### src/rtl/fetch_sequencer.sv
// Instruction fetch sequencer for the 32-bit MIPS core.
// Owns the word-addressed fetch PC and issues one request at a time to
// instruction memory over a req/ack handshake. Each returned instruction is
// presented to decode and held while decode stalls. Once decode consumes it,
// the next PC is chosen: sequential, jump, jump-register, taken branch or flush.
// A request that goes unanswered for MAX_WAIT cycles parks the block in a
// sticky error state. Only reset leaves that state.
//
// state   | meaning
// --------+-----------------------------------------------------------
// S_BOOT  | one idle cycle after reset before the first request
// S_REQ   | request outstanding at fetch_pc_q, counting wait cycles
// S_VALID | instruction presented to decode, waiting for consume
// S_ERR   | memory timeout, FetchErr held until reset
module fetch_sequencer #(
  parameter int unsigned              ADDR_W   = 32,
  parameter logic [ADDR_W-1:0]        RESET_PC = '0,
  parameter int unsigned              MAX_WAIT = 15
) (
  input  logic              Clk,
  input  logic              Reset_n,
  output logic              ImemReq,
  output logic [ADDR_W-1:0] ImemAddr,
  input  logic              ImemAck,
  input  logic [31:0]       ImemData,
  input  logic              Stall,
  input  logic              Flush,
  input  logic              Jump,
  input  logic              JumpReg,
  input  logic              Branch,
  input  logic              AluZero,
  input  logic [ADDR_W-1:0] Target,
  output logic [31:0]       InstrOut,
  output logic              InstrValid,
  output logic [ADDR_W-1:0] PcOut,
  output logic              FetchErr
);

  localparam int unsigned CNT_W = $clog2(MAX_WAIT + 1);
  localparam logic [CNT_W-1:0] WAIT_LIMIT = CNT_W'(MAX_WAIT);

  typedef enum logic [1:0] {
    S_BOOT  = 2'd0,
    S_REQ   = 2'd1,
    S_VALID = 2'd2,
    S_ERR   = 2'd3
  } state_t;

  state_t            state_q;
  logic [ADDR_W-1:0] fetch_pc_q;
  logic [ADDR_W-1:0] pc_out_q;
  logic [31:0]       instr_q;
  logic [CNT_W-1:0]  wait_q;
  logic              req_q;
  logic              valid_q;
  logic              err_q;

  logic              redirect;
  logic [ADDR_W-1:0] consume_pc_d;
  logic [CNT_W-1:0]  wait_d;

  // Next fetch address when decode consumes the presented instruction; the
  // increment wraps modulo 2^ADDR_W with no carry kept.
  always_comb begin
    redirect     = Jump | JumpReg | (Branch & AluZero);
    consume_pc_d = redirect ? Target : (pc_out_q + ADDR_W'(1));
    wait_d       = wait_q + CNT_W'(1);
  end

  // Fetch FSM with all outputs registered alongside the state.
  always_ff @(posedge Clk) begin
    if (!Reset_n) begin
      state_q    <= S_BOOT;
      fetch_pc_q <= RESET_PC;
      pc_out_q   <= RESET_PC;
      instr_q    <= '0;
      wait_q     <= '0;
      req_q      <= 1'b0;
      valid_q    <= 1'b0;
      err_q      <= 1'b0;
    end else begin
      case (state_q)
        S_BOOT: begin
          state_q <= S_REQ;
          req_q   <= 1'b1;
          wait_q  <= '0;
        end
        S_REQ: begin
          if (Flush) begin
            // A response landing together with the flush belongs to the old
            // address and is dropped.
            fetch_pc_q <= Target;
            wait_q     <= '0;
          end else if (ImemAck) begin
            instr_q  <= ImemData;
            pc_out_q <= fetch_pc_q;
            wait_q   <= '0;
            state_q  <= S_VALID;
            req_q    <= 1'b0;
            valid_q  <= 1'b1;
          end else if (wait_d == WAIT_LIMIT) begin
            wait_q  <= wait_d;
            state_q <= S_ERR;
            req_q   <= 1'b0;
            err_q   <= 1'b1;
          end else begin
            wait_q <= wait_d;
          end
        end
        S_VALID: begin
          if (Flush) begin
            fetch_pc_q <= Target;
            wait_q     <= '0;
            state_q    <= S_REQ;
            valid_q    <= 1'b0;
            req_q      <= 1'b1;
          end else if (!Stall) begin
            fetch_pc_q <= consume_pc_d;
            wait_q     <= '0;
            state_q    <= S_REQ;
            valid_q    <= 1'b0;
            req_q      <= 1'b1;
          end
        end
        S_ERR: begin
          // Sticky until reset; Flush has no effect here.
          req_q   <= 1'b0;
          valid_q <= 1'b0;
          err_q   <= 1'b1;
        end
        default: begin
          state_q <= S_BOOT;
          req_q   <= 1'b0;
          valid_q <= 1'b0;
        end
      endcase
    end
  end

  assign ImemReq    = req_q;
  assign ImemAddr   = fetch_pc_q;
  assign InstrOut   = instr_q;
  assign InstrValid = valid_q;
  assign PcOut      = pc_out_q;
  assign FetchErr   = err_q;

endmodule
### config.mk
export PLATFORM = ihp-sg13g2
export DESIGN_NAME = fetch_sequencer
export DESIGN_NICKNAME = d
export VERILOG_FILES = /design/src/rtl/fetch_sequencer.sv
export SDC_FILE = /design/constraint.sdc
export NUM_CORES = 1
export LEC_CHECK = 0
export ABC_AREA = 1
export BUFFER_PORTS_ARGS = -buffer_cell sg13g2_buf_2
export CAP_MARGIN = 10
export CORE_ASPECT_RATIO = 2
export CORE_MARGIN = 22
export CORE_UTILIZATION = 36
export CTS_BUF_LIST = sg13g2_buf_4
export CTS_CLUSTER_DIAMETER = 30
export CTS_CLUSTER_SIZE = 7
export DETAILED_ROUTE_END_ITERATION = 8
export GPL_TIMING_DRIVEN = 0
export HOLD_SLACK_MARGIN = 0.03
export PLACE_DENSITY = 0.69
export SYNTH_ARGS = -nofsm -noshare
export SYNTH_HDL_FRONTEND = slang
export SYNTH_SLANG_ARGS = --single-unit
### constraint.sdc
create_clock -name Clk -period 2.6 [get_ports Clk]
set_input_delay 0.13 -clock Clk [delete_from_list [all_inputs] [get_ports Clk]]
set_output_delay 0.13 -clock Clk [all_outputs]
set_load 0.02 [all_outputs]
==> impl_summary.txt, run 1 <==
----------------------------------------------------
[CTS]
  TritonCTS clock tree ... done
  TritonCTS Buffers ... 17
  CTS max path bufs ... 2
  Clock slew at reported path FFs ... 0.06 ns
  H-tree depth ... 4
  Clock tree root driver cell ... sg13g2_buf_4
  CTS sink cnt ... 105
  Source-to-sink clock delay at the later pin of the worst-skew pair ... 0.30 ns

[Cells and area]
  Fraction of layout instances using a drive strength above 1 ... 0.203
  Nets ... 1067
  Diodes inserted ... 0
  Layout Area Growth over Synthesis ... 39.4%
  Non-filler instance count after layout ... 999
  Final standard cell area without fillers ... 13000 µm²
  Total of fill cells in the finished design ... 1572

[STA]
  Post-route worst setup slack ... 0.0977 ns
  Slew Limit Fails ... 0
  Final-report setup violation count ... 0
  Worst max-slew margin expressed relative to the limit ... 0.895
  Share of the clock period used by the worst path ... 0.962
  Worst setup skew after layout ... 0.00923 ns
  Fmax ... 400 MHz
  Setup TNS Final ... 0 ns
  Actual slew at the worst max-slew pin ... 0.263 ns
  Final Hold Fails ... 0
  RSZ-0062 raised after global routing ... true
  Post-route minimum period ... 2.50 ns
  Pins over their fanout limit ... 1

[GRT]
  Number of antenna violations at the first check in global routing ... 0
  Pin count of the biggest net entering global routing ... 17
  Overflow left after global routing ... 0
  Via count of the first global-routing pass ... ~5200
  GRT Util Overall ... 0.0863
  Global-route wire length before repair ... roughly 39000 µm

[Placed design]
  Placed Instances ... 914
  Pre-CTS setup slack ... -0.393 ns
  Last weighted congestion value of the routability-driven placer ... between 0.5 and 0.6
  Half-perimeter wire length after detailed placement ... approximately 22000 µm
  Number of I/O port buffers ... 170
  Area post-placement ... 11900 µm²

[Worst setup path]
  CP endpoint kind ... flip-flop
  Slowest cell delay on critical path ... 0.21 ns
  Dominant cell type by count on the critical path ... sg13g2_nor3_2
  CP cell instances ... nand2_2 -> nor3_2 -> nand4_1 -> nor3_2 -> nand4_1 -> nor3_2 -> nand4_1 -> buf_2 -> nor3_2 -> nand4_1 -> buf_4 -> nor3_2 -> buf_8 -> nand2_2 -> xnor2_1 -> o21ai_1 -> a21oi_1
  Crit path required time ... 2.78 ns
  Largest delay share family, worst path ... simple AND/OR/NAND/NOR gates
  Crit Path Max Fanout ... 6
  Critical-path top delay cell ... sg13g2_nand4_1
  Crit start category ... flip-flop
  Path type of the worst setup path ... reg -> reg
  Buffers & Inverters on Critical Path ... 3
  Data arrival time of the critical path ... 2.69 ns

[Pwr]
  Power after layout ... 3420 µW
  Switching power summed over all nets ... 686 µW
  Sequential Power Share ... 0.688
  Portion of total power attributed to combinational logic ... 0.132
  Power density over cell area ... 263 nW/µm²
  Maximum vdd ir drop ... between 2 and 3 mV
  Part of the power in the clock network ... 0.180
  Cell-internal power ... 2730 µW
  Leakage ... 0.850 µW
  Proportion of total power due to net switching ... 0.201

[Synthesis]
  Syn. warnings ... 1
  Most used standard cells in the synthesized netlist ... 121 x sg13g2_a21oi_1, 106 x sg13g2_o21ai_1, 105 x sg13g2_dfrbpq_1
  Cell count after synthesis ... 604
  Dominant cell by count in the synthesized netlist ... sg13g2_a21oi_1
  Top area cells in the synthesized netlist ... sg13g2_dfrbpq_1 55%, sg13g2_a21oi_1 12%, sg13g2_o21ai_1 10%
  Primary flip-flop cell chosen by synthesis mapping ... sg13g2_dfrbpq_1
  Cell taking the most area after synthesis ... sg13g2_dfrbpq_1
  Post-synthesis register bit count ... 105
  Average cell area after synthesis ... 15.5 µm²
  Sequential share of the synthesized area ... 0.550
  Area share of the largest cell type after synthesis ... 0.550
  Synthesized area ... about 9300 µm²
  Synth unique cells ... 22

[Routing]
  Number of vias after detailed routing ... 5400
  Via-per-instance ratio ... 5.41
  DRC errors left ... 0
  Iter 0 DRT Violations ... 266
  Detailed-routing iteration count for the pre-antenna-repair pass ... 4
  Wirelength, routed ... 27600 µm
  Residual antenna-violating net count after detailed routing ... 0
  WL/cell ... 27.6 µm

[Die]
  I/O pin count ... 172
  Well Taps ... 0
  Die area ... roughly 43000 µm²
  Standard-cell rows ... 60
  Die W ... 158 µm
  Die height ... around 270 µm
  Core footprint ... 25800 µm²
  Starting Density ... 0.362

[Run]
  Count of max-cap constraint violations ... 0

[Status]
  Status ... finished, violations left
  Violated checks ... max-fanout violations

[Hold path]
  Path category of the worst min-delay check ... in -> reg

----------------------------------------------------
## kinds of logic (layout without fill, tap and decap cells)
logic type / after synthesis / count (layout) / synth area share
XOR/XNOR: 13 / 13 / 0.0202
flip-flops: 105 / 105 / 0.550
other: 1 / 105 / 0.000776
buffers and inverters: 129 / 420 / 0.0837
AO/OA/AOI/OAI: 243 / 243 / 0.242
AND/OR/NAND/NOR: 113 / 113 / 0.103
## worst register-to-register path: cells and delay by family (launching register included)
kind / cells / stage delay, ns
AO/OA/AOI/OAI: 2 / 0.18
XOR/XNOR: 1 / 0.11
buffers and inverters: 3 / 0.35
flip-flops: 1 / 0.20
AND/OR/NAND/NOR: 11 / 1.57
## final cells by class
class,count,area [µm²],share of cell area
Clock buffer,17,247,0.0189
Buffer,39,290,0.0223
Sequential cell,105,5150,0.395
Timing Repair Buffer,267,2630,0.202
Tie cell,105,762,0.0585
Multi-Input combinational cell,369,3430,0.263
Inverter,90,494,0.0379
Clock inverter,7,38.1,0.00292
## through the flow
stage / hold slack (ns) / utilization
6_report: 0.0549 / 0.505
3_5_place_dp: 0.277 / 0.461
5_1_grt: 0.0329 / 0.505
4_1_cts: 0.0300 / 0.493
2_1_floorplan: 0.263 / -
3_3_place_gp: 0.275 / 0.451
## path summary, 6_finish.rpt
check,start,slack (ns),cells after the start,endpoint
worst max-delay path,PcOut[1]$_SDFFE_PN0P_,0.1,17,ImemAddr[28]$_SDFFE_PN0P_
worst min-delay path,ImemData[17],0.05,3,InstrOut[17]$_SDFFE_PN0P_
worst max register to register,PcOut[1]$_SDFFE_PN0P_,0.1,17,ImemAddr[28]$_SDFFE_PN0P_
worst min register to register,InstrOut[8]$_SDFFE_PN0P_,0.29,2,InstrOut[8]$_SDFFE_PN0P_
## power groups by stage
stage | sequential (µW) | clock, µW | combinational (µW)
final | 2360 | 615 | 452
after global routing | 2360 | 697 | 499
after CTS | 2350 | 644 | 441
after detailed placement | 2390 | 0 | 413
after global placement | 2390 | 0 | 389
after floorplan | 2430 | 0 | 162
## cell usage in the layout (no fill, tap or decap), types with 2 or more instances in the layout
cell type,synthesis,final
sg13g2_nand4_1,6,6
sg13g2_dlygate4sd3_1,0,40
sg13g2_buf_2,0,171
sg13g2_nand2b_1,6,6
sg13g2_nor3_1,5,5
sg13g2_nand2_2,2,2
sg13g2_o21ai_1,106,106
sg13g2_nor3_2,5,5
sg13g2_inv_2,1,2
sg13g2_nand2_1,50,50
sg13g2_nand3b_1,2,2
sg13g2_buf_1,38,93
sg13g2_inv_1,89,95
sg13g2_buf_4,1,18
sg13g2_a21oi_1,121,121
sg13g2_tiehi,1,105
sg13g2_nor2_1,20,20
sg13g2_dfrbpq_2,0,3
sg13g2_nand3_1,14,14
sg13g2_dfrbpq_1,105,102
sg13g2_xnor2_1,13,13
sg13g2_a21o_1,16,16
## layer usage
metal / GRT usage / part of all wire / wire length, µm / vias to the layer above
Metal1: - / - / - / 2783
Metal2: 0.231 / 0.53 / 14700 / 2453
Metal3: 0.122 / 0.41 / 11400 / 156
Metal4: 0.00362 / 0.052 / 1430 / 8
Metal5: 0 / 0.0015 / 41 / -
## timing repair
action,4_1_cts,5_1_grt
hold buffers,28,12
endpoints found under the setup margin,11,9
setup buffers,7,14
hold endpoints to repair,28,11
pin swaps,5,9
gates resized for setup,1,4
## flip-flops by register name, summed over array words and instances (netlist names)
name / cells
FetchErr: 1
ImemAddr: 32
InstrValid: 1
state_q: 2
wait_q: 4
ImemReq: 1
PcOut: 32
InstrOut: 32
Note: power is estimated with default switching activity, not from simulation.
==> run 2, diff against run 1 <==
--- a/config.mk
+++ b/config.mk
@@ -10,14 +10,14 @@
 export CAP_MARGIN = 10
 export CORE_ASPECT_RATIO = 2
 export CORE_MARGIN = 22
-export CORE_UTILIZATION = 36
+export CORE_UTILIZATION = 47
 export CTS_BUF_LIST = sg13g2_buf_4
 export CTS_CLUSTER_DIAMETER = 30
 export CTS_CLUSTER_SIZE = 7
 export DETAILED_ROUTE_END_ITERATION = 8
 export GPL_TIMING_DRIVEN = 0
 export HOLD_SLACK_MARGIN = 0.03
-export PLACE_DENSITY = 0.69
+export PLACE_DENSITY = 0.85
 export SYNTH_ARGS = -nofsm -noshare
 export SYNTH_HDL_FRONTEND = slang
 export SYNTH_SLANG_ARGS = --single-unit
==> run 2 against run 1 <==
Against the previous run: the run still ends with max-fanout violations unresolved; critical path type unchanged; cell area about the same; critical endpoint unchanged; first-iteration DRC count increased by 34%; worst setup slack improved by 0.014 ns; final cell count increased by 0.10%; clock power about the same; combinational power about the same; wire length decreased by 2.8%; clock skew decreased by 0.0014 ns; worst hold slack got worse by 0.0070 ns; maximum frequency increased by 0.54%.
==> impl_summary.txt, run 2 (synthesis results as in run 1) <==
----------------------------------------------------
[Routing]
  Residual antenna-violating net count after detailed routing ... 0 (unchanged)
  Wirelength, routed ... 26800 µm (-2.8%)
  WL/cell ... 26.8 µm (-2.9%)
  Wire length on Metal2 ... 13800 µm (-6.0%)
  Length of routed Metal3 wiring ... 11100 µm (-2.5%)
  Number of vias after detailed routing ... 5568 (+3.1%)
  Via-per-instance ratio ... 5.57 (+3.0%)
  DRC errors left ... 0 (unchanged)
  Metal4 Routed Length ... 1820 µm (+28%)
  Detailed-routing iteration count for the pre-antenna-repair pass ... 5 (+1)
  Iter 0 DRT Violations ... 357 (+34%)

[CTS]
  Source-to-sink clock delay at the later pin of the worst-skew pair ... 0.31 ns (about the same)
  TritonCTS Buffers ... 17 (unchanged)
  TritonCTS clock tree ... done
  H-tree depth ... 4 (unchanged)
  CTS sink cnt ... 105 (unchanged)
  CTS max path bufs ... 2 (unchanged)
  Clock slew at reported path FFs ... 0.06 ns (about the same)
  Clock tree root driver cell ... sg13g2_buf_4

[STA]
  Worst setup skew after layout ... 0.00782 ns (-0.00141 ns)
  Worst max-slew margin expressed relative to the limit ... 0.898 (+0.00325)
  Share of the clock period used by the worst path ... 0.957 (-0.00521)
  Pins over their fanout limit ... 1 (unchanged)
  Slew Limit Fails ... 0 (unchanged)
  Final Hold Fails ... 0 (unchanged)
  Final Hold Slack ... 0.0479 ns (-0.00697 ns)
  Final-report setup violation count ... 0 (unchanged)
  Actual slew at the worst max-slew pin ... 0.255 ns (-0.00814 ns)
  Fmax ... 402 MHz (+0.54%)
  Post-route minimum period ... 2.49 ns (-0.0136 ns)

[Placed design]
  Last weighted congestion value of the routability-driven placer ... 0.540 (+0.82%)
  Half-perimeter wire length after detailed placement ... 21300 µm (-3.5%)
  Number of I/O port buffers ... 170 (unchanged)

[Worst setup path]
  Slowest cell delay on critical path ... 0.20 ns (about the same)
  CP endpoint kind ... flip-flop
  CP cell instances ... nand2_2 -> nor3_2 -> nand4_1 -> nor3_2 -> nand4_1 -> nor3_2 -> nand4_1 -> buf_2 -> nor3_2 -> nand4_1 -> buf_4 -> nor3_2 -> buf_2 -> nand2_2 -> xnor2_1 -> o21ai_1 -> a21oi_1
  Data arrival time of the critical path ... 2.67 ns (-0.02 ns)
  Path type of the worst setup path ... reg -> reg
  Crit path required time ... 2.78 ns (about the same)
  Largest delay share family, worst path ... simple AND/OR/NAND/NOR gates
  Dominant cell type by count on the critical path ... sg13g2_nor3_2
  Crit start category ... flip-flop
  Critical-path top delay cell ... sg13g2_dfrbpq_2
  Crit Path Max Fanout ... 5 (-1)
  Buffers & Inverters on Critical Path ... 3 (unchanged)

[Cells and area]
  Total of fill cells in the finished design ... 972 (-38%)
  Nets ... 1068 (+0.094%)
  Diodes inserted ... 0 (unchanged)
  Final core occ ... 0.667 (+0.162)
  Footprint of the multi-input gates ... 3410 µm² (-0.32%)
  Commonest non-fill, non-tap cell in the layout ... sg13g2_buf_2
  Leading cell types in the layout, fill and taps excluded ... 173 x sg13g2_buf_2, 121 x sg13g2_a21oi_1, 106 x sg13g2_o21ai_1
  Layout Area Growth over Synthesis ... 39.4% (about the same)
  Fraction of layout instances using a drive strength above 1 ... 0.201 (-0.00220)
  Storage element area ... 5150 µm² (about the same)

[Die]
  I/O pin count ... 172 (unchanged)
  Die W ... 144 µm (-9.0%)
  Standard-cell rows ... 52 (-13%)
  Die height ... 243 µm (-10%)
  Starting Density ... 0.479 (+0.116)
  Core footprint ... 19500 µm² (-24%)
  Die area ... 35000 µm² (-19%)
  Well Taps ... 0 (unchanged)

[Run]
  Count of max-cap constraint violations ... 0 (unchanged)

[Status]
  Status ... finished, violations left
  Violated checks ... max-fanout violations

[GRT]
  Pin count of the biggest net entering global routing ... 17 (unchanged)
  Number of antenna violations at the first check in global routing ... 0 (unchanged)
  Global-route wire length before repair ... 38500 µm (-1.7%)
  Overflow left after global routing ... 0 (unchanged)
  GRT Util Overall ... 0.104 (+0.0181)
  Via count of the first global-routing pass ... 5297 (+2.7%)

[Pwr]
  Maximum vdd ir drop ... 5.81 mV (+130%)
  Power density over cell area ... 263 nW/µm² (about the same)
  Leakage ... 0.482 µW (-43%)

[Hold path]
  Path category of the worst min-delay check ... in -> reg

----------------------------------------------------
[run 2: report_power, final]
group          internal [µW]  switching (µW)
Combinational            182             273
Clock                    248             365
Sequential              2310            49.3
Total                   2740             687
[run 2: per-layer routing]
metal | vias up | share of wire | global-route usage
Metal5 | - | 0.0013 | 0
Metal4 | 3 | 0.068 | 0.00452
Metal3 | 274 | 0.41 | 0.148
Metal1 | 2782 | - | -
Metal2 | 2509 | 0.52 | 0.280
[run 2: timing repair]
item                                    CTS  global route
pin swaps                                 5             8
endpoints found under the hold margin    34             7
resized for setup                         0             2
setup buffers                             7            13
hold buffers                             34             8
endpoints found under the setup margin   11             7
[run 2: cell type report]
type                       count  share of cell area
tie                          105              0.0585
sequential                   105               0.395
multi-input combinational    369               0.262
clock inverter                 7             0.00292
inverter                      90              0.0377
buffer                        39              0.0223
timing repair buffer         268               0.203
clock buffer                  17              0.0189
[run 2: final timing paths]
check / from / to / slack [ns] / depth (start not counted)
max reg2reg: PcOut[0]$_SDFFE_PN0P_ / ImemAddr[28]$_SDFFE_PN0P_ / 0.11 / 17
min: Target[8] / ImemAddr[8]$_SDFFE_PN0P_ / 0.05 / 3
min reg2reg: InstrValid$_SDFFE_PN0P_ / InstrValid$_SDFFE_PN0P_ / 0.29 / 2
max: PcOut[0]$_SDFFE_PN0P_ / ImemAddr[28]$_SDFFE_PN0P_ / 0.11 / 17
[run 2: through the flow]
stage	instances	instance area (µm²)	setup slack, ns	total power (µW)	TNS (ns)
after global routing	1000	13000	-0.0198	3530	-0.0198
after floorplan	708	10100	0.277	2590	0
after detailed placement	914	11900	-0.334	2800	-1.74
final	1000	13000	0.111	3420	0
after global placement	878	11600	-0.285	2770	-1.41
after CTS	979	12800	0.0234	3420	0
[run 2: tightest hold or removal path: cells and delay by family]
kind	cells	cell delay (ns)
buf+inv	1	0.06
compound gates	2	0.14
==> run 3, diff against run 2 <==
--- a/config.mk
+++ b/config.mk
@@ -9,15 +9,15 @@
 export BUFFER_PORTS_ARGS = -buffer_cell sg13g2_buf_2
 export CAP_MARGIN = 10
 export CORE_ASPECT_RATIO = 2
-export CORE_MARGIN = 22
+export CORE_MARGIN = 25
 export CORE_UTILIZATION = 47
 export CTS_BUF_LIST = sg13g2_buf_4
 export CTS_CLUSTER_DIAMETER = 30
-export CTS_CLUSTER_SIZE = 7
+export CTS_CLUSTER_SIZE = 6
 export DETAILED_ROUTE_END_ITERATION = 8
 export GPL_TIMING_DRIVEN = 0
 export HOLD_SLACK_MARGIN = 0.03
-export PLACE_DENSITY = 0.85
+export PLACE_DENSITY_LB_ADDON = 0.05
 export SYNTH_ARGS = -nofsm -noshare
 export SYNTH_HDL_FRONTEND = slang
 export SYNTH_SLANG_ARGS = --single-unit
==> run 3 against run 2 <==
Against the previous run: the flow still finishes with violations (max-fanout violations); clock-buffer cell count is the same; power down 0.36%; via count fell by 0.72%; worst setup slack better by 0.031 ns; register-to-register slack better by 0.03 ns; combinational power is essentially flat; sequential share of layout area is essentially flat; critical path type unchanged.
==> impl_summary.txt, run 3 (synthesis results as in run 1) <==
----------------------------------------------------
[STA]
  Final-report setup violation count ... 0 (unchanged)
  Actual slew at the worst max-slew pin ... 0.257 ns (+0.00199 ns)
  Share of the clock period used by the worst path ... 0.945 (-0.0119)
  Worst setup skew after layout ... 0.00852 ns (+0.000700 ns)
  Post-route minimum period ... 2.46 ns (-0.0308 ns)
  Worst max-slew margin expressed relative to the limit ... 0.898 (about the same)
  Fmax ... 407 MHz (+1.3%)
  Slew Limit Fails ... 0 (unchanged)
  Post-route worst setup slack ... 0.142 ns (+0.0308 ns)
  Setup TNS Final ... 0 ns (unchanged)
  Pins over their fanout limit ... 1 (unchanged)
  Final Hold Fails ... 0 (unchanged)

[Hold path]
  Path category of the worst min-delay check ... in -> reg

[Worst setup path]
  Slowest cell delay on critical path ... 0.20 ns (about the same)
  Crit Path Max Fanout ... 6 (+1)
  Largest delay share family, worst path ... simple AND/OR/NAND/NOR gates
  CP endpoint kind ... flip-flop
  Crit start category ... flip-flop
  Crit path required time ... 2.79 ns (about the same)
  Critical-path top delay cell ... sg13g2_dfrbpq_2
  CP cell instances ... nand2_2 -> nor3_2 -> nand4_1 -> buf_2 -> nor3_2 -> nand4_1 -> buf_1 -> nor3_2 -> nand4_1 -> buf_2 -> nor3_2 -> nand4_1 -> buf_4 -> nor4_1 -> nand2b_1 -> nand3_1 -> nand2b_1 -> a21oi_1
  Data arrival time of the critical path ... 2.65 ns (-0.02 ns)
  Path type of the worst setup path ... reg -> reg
  Buffers & Inverters on Critical Path ... 4 (+1)

[Die]
  Starting Density ... 0.481 (+0.00232)
  Core footprint ... 19400 µm² (-0.48%)
  I/O pin count ... 172 (unchanged)
  Die height ... 249 µm (+2.5%)
  Die W ... 150 µm (+4.2%)
  Die area ... 37300 µm² (+6.7%)
  Well Taps ... 0 (unchanged)
  Standard-cell rows ... 52 (unchanged)

[Cells and area]
  Final standard cell area without fillers ... 13000 µm² (about the same)
  Commonest non-fill, non-tap cell in the layout ... sg13g2_buf_2
  Fraction of layout instances using a drive strength above 1 ... 0.203 (+0.00178)
  Leading cell types in the layout, fill and taps excluded ... 173 x sg13g2_buf_2, 120 x sg13g2_a21oi_1, 106 x sg13g2_o21ai_1
  Footprint of the multi-input gates ... 3420 µm² (+0.16%)
  Diodes inserted ... 0 (unchanged)
  Layout Area Growth over Synthesis ... 39.3% (about the same)
  Nets ... 1074 (+0.56%)
  Storage element area ... 5150 µm² (about the same)
  Total of fill cells in the finished design ... 1008 (+3.7%)

[GRT]
  Overflow left after global routing ... 0 (unchanged)
  GRT Util Overall ... 0.0981 (-0.00622)
  Number of antenna violations at the first check in global routing ... 0 (unchanged)
  Pin count of the biggest net entering global routing ... 17 (unchanged)
  Via count of the first global-routing pass ... 5296 (-0.019%)
  Global-route wire length before repair ... 39000 µm (+1.3%)

[CTS]
  CTS sink cnt ... 105 (unchanged)
  H-tree depth ... 4 (unchanged)
  CTS max path bufs ... 2 (unchanged)
  Clock tree root driver cell ... sg13g2_buf_4
  Clock slew at reported path FFs ... 0.05 ns (about the same)
  Source-to-sink clock delay at the later pin of the worst-skew pair ... 0.31 ns (about the same)
  TritonCTS clock tree ... done
  TritonCTS Buffers ... 17 (unchanged)

[Routing]
  WL/cell ... 27.2 µm (+1.6%)
  Wirelength, routed ... 27400 µm (+2.2%)
  Number of vias after detailed routing ... 5528 (-0.72%)
  Via-per-instance ratio ... 5.50 (-1.3%)
  Residual antenna-violating net count after detailed routing ... 0 (unchanged)
  Detailed-routing iteration count for the pre-antenna-repair pass ... 8 (+3)
  Iter 0 DRT Violations ... 388 (+8.7%)
  DRC errors left ... 0 (unchanged)

[Placed design]
  Number of I/O port buffers ... 170 (unchanged)
  Pre-CTS setup slack ... -0.444 ns (-0.110 ns)
  Area post-placement ... 11900 µm² (unchanged)
  Half-perimeter wire length after detailed placement ... 21900 µm (+3.0%)
  Last weighted congestion value of the routability-driven placer ... 0.578 (+7.1%)

[Pwr]
  Power density over cell area ... 262 nW/µm² (-0.28%)
  Maximum vdd ir drop ... 5.40 mV (-7.1%)
  Power after layout ... 3410 µW (-0.36%)
  Leakage ... 0.466 µW (-3.3%)

[Run]
  Count of max-cap constraint violations ... 0 (unchanged)

[Status]
  Violated checks ... max-fanout violations
  Status ... finished, violations left

----------------------------------------------------
-- run 3: changes by cell type in the layout (fill, tap and decap cells not counted) --
cell and change:
sg13g2_dlygate4sd3_1 -7, sg13g2_dfrbpq_2 +1, sg13g2_a21oi_2 +1, sg13g2_a21oi_1 -1, sg13g2_buf_1 +13, sg13g2_inv_2 +1, sg13g2_inv_1 -1, sg13g2_dfrbpq_1 -1
-- run 3: worst paths after layout --
path	from	endpoint	slack (ns)	cells past startpoint
setup / recovery	PcOut[1]$_SDFFE_PN0P_	ImemAddr[29]$_SDFFE_PN0P_	0.14	18
hold / removal	ImemData[20]	InstrOut[20]$_SDFFE_PN0P_	0.05	3
hold reg to reg	InstrOut[9]$_SDFFE_PN0P_	InstrOut[9]$_SDFFE_PN0P_	0.29	2
setup reg to reg	PcOut[1]$_SDFFE_PN0P_	ImemAddr[29]$_SDFFE_PN0P_	0.14	18
-- run 3: timing repair --
action | CTS | global route
setup buffers | 24 | 11
gates resized for setup | 1 | 4
hold buffers | 21 | 14
pin swaps | 5 | 9
endpoints found under the setup margin | 12 | 9
gates cloned | 0 | 0
endpoints found under the hold margin | 21 | 14
-- run 3: layer usage --
metal	up-vias	wire length, µm	GRT usage
Metal4	0	1490	0.00615
Metal5	-	0	0
Metal2	2527	14400	0.258
Metal3	206	11500	0.141
Metal1	2795	-	-
-- run 3: stage by stage --
stage / utilization / hold WS (ns) / instances
final: 0.670 / 0.0498 / 1006
after global routing: 0.670 / 0.0303 / 1006
after CTS: 0.654 / 0.0300 / 983
after detailed placement: 0.613 / 0.278 / 914
after global placement: 0.599 / 0.275 / 878
after floorplan: - / 0.263 / 708
-- run 3: where the power goes --
part / internal (µW) / switching, µW / total [µW]
clock: 248 / 354 / 602
sequential: 2310 / 50.1 / 2360
combinational: 178 / 274 / 452
-- run 3: final cells by class --
cell class                      instances  area share
Timing Repair Buffer                  274       0.201
Inverter                               90      0.0379
Sequential cell                       105       0.395
Multi-Input combinational cell        369       0.263
Buffer                                 39      0.0223
Clock buffer                           17      0.0190
Clock inverter                          7     0.00293
Tie cell                              105      0.0585
-- run 3: worst reg2reg max path, stage by stage, from the launching register on --
cell	delay, ns
sg13g2_dfrbpq_2	0.20
sg13g2_nand2_2	0.07
sg13g2_nor3_2	0.12
sg13g2_nand4_1	0.10
sg13g2_buf_2	0.11
sg13g2_nor3_2	0.13
sg13g2_nand4_1	0.14
sg13g2_buf_1	0.11
sg13g2_nor3_2	0.10
sg13g2_nand4_1	0.12
sg13g2_buf_2	0.12
sg13g2_nor3_2	0.17
sg13g2_nand4_1	0.16
sg13g2_buf_4	0.12
sg13g2_nor4_1	0.20
sg13g2_nand2b_1	0.13
sg13g2_nand3_1	0.08
sg13g2_nand2b_1	0.07
sg13g2_a21oi_1	0.06
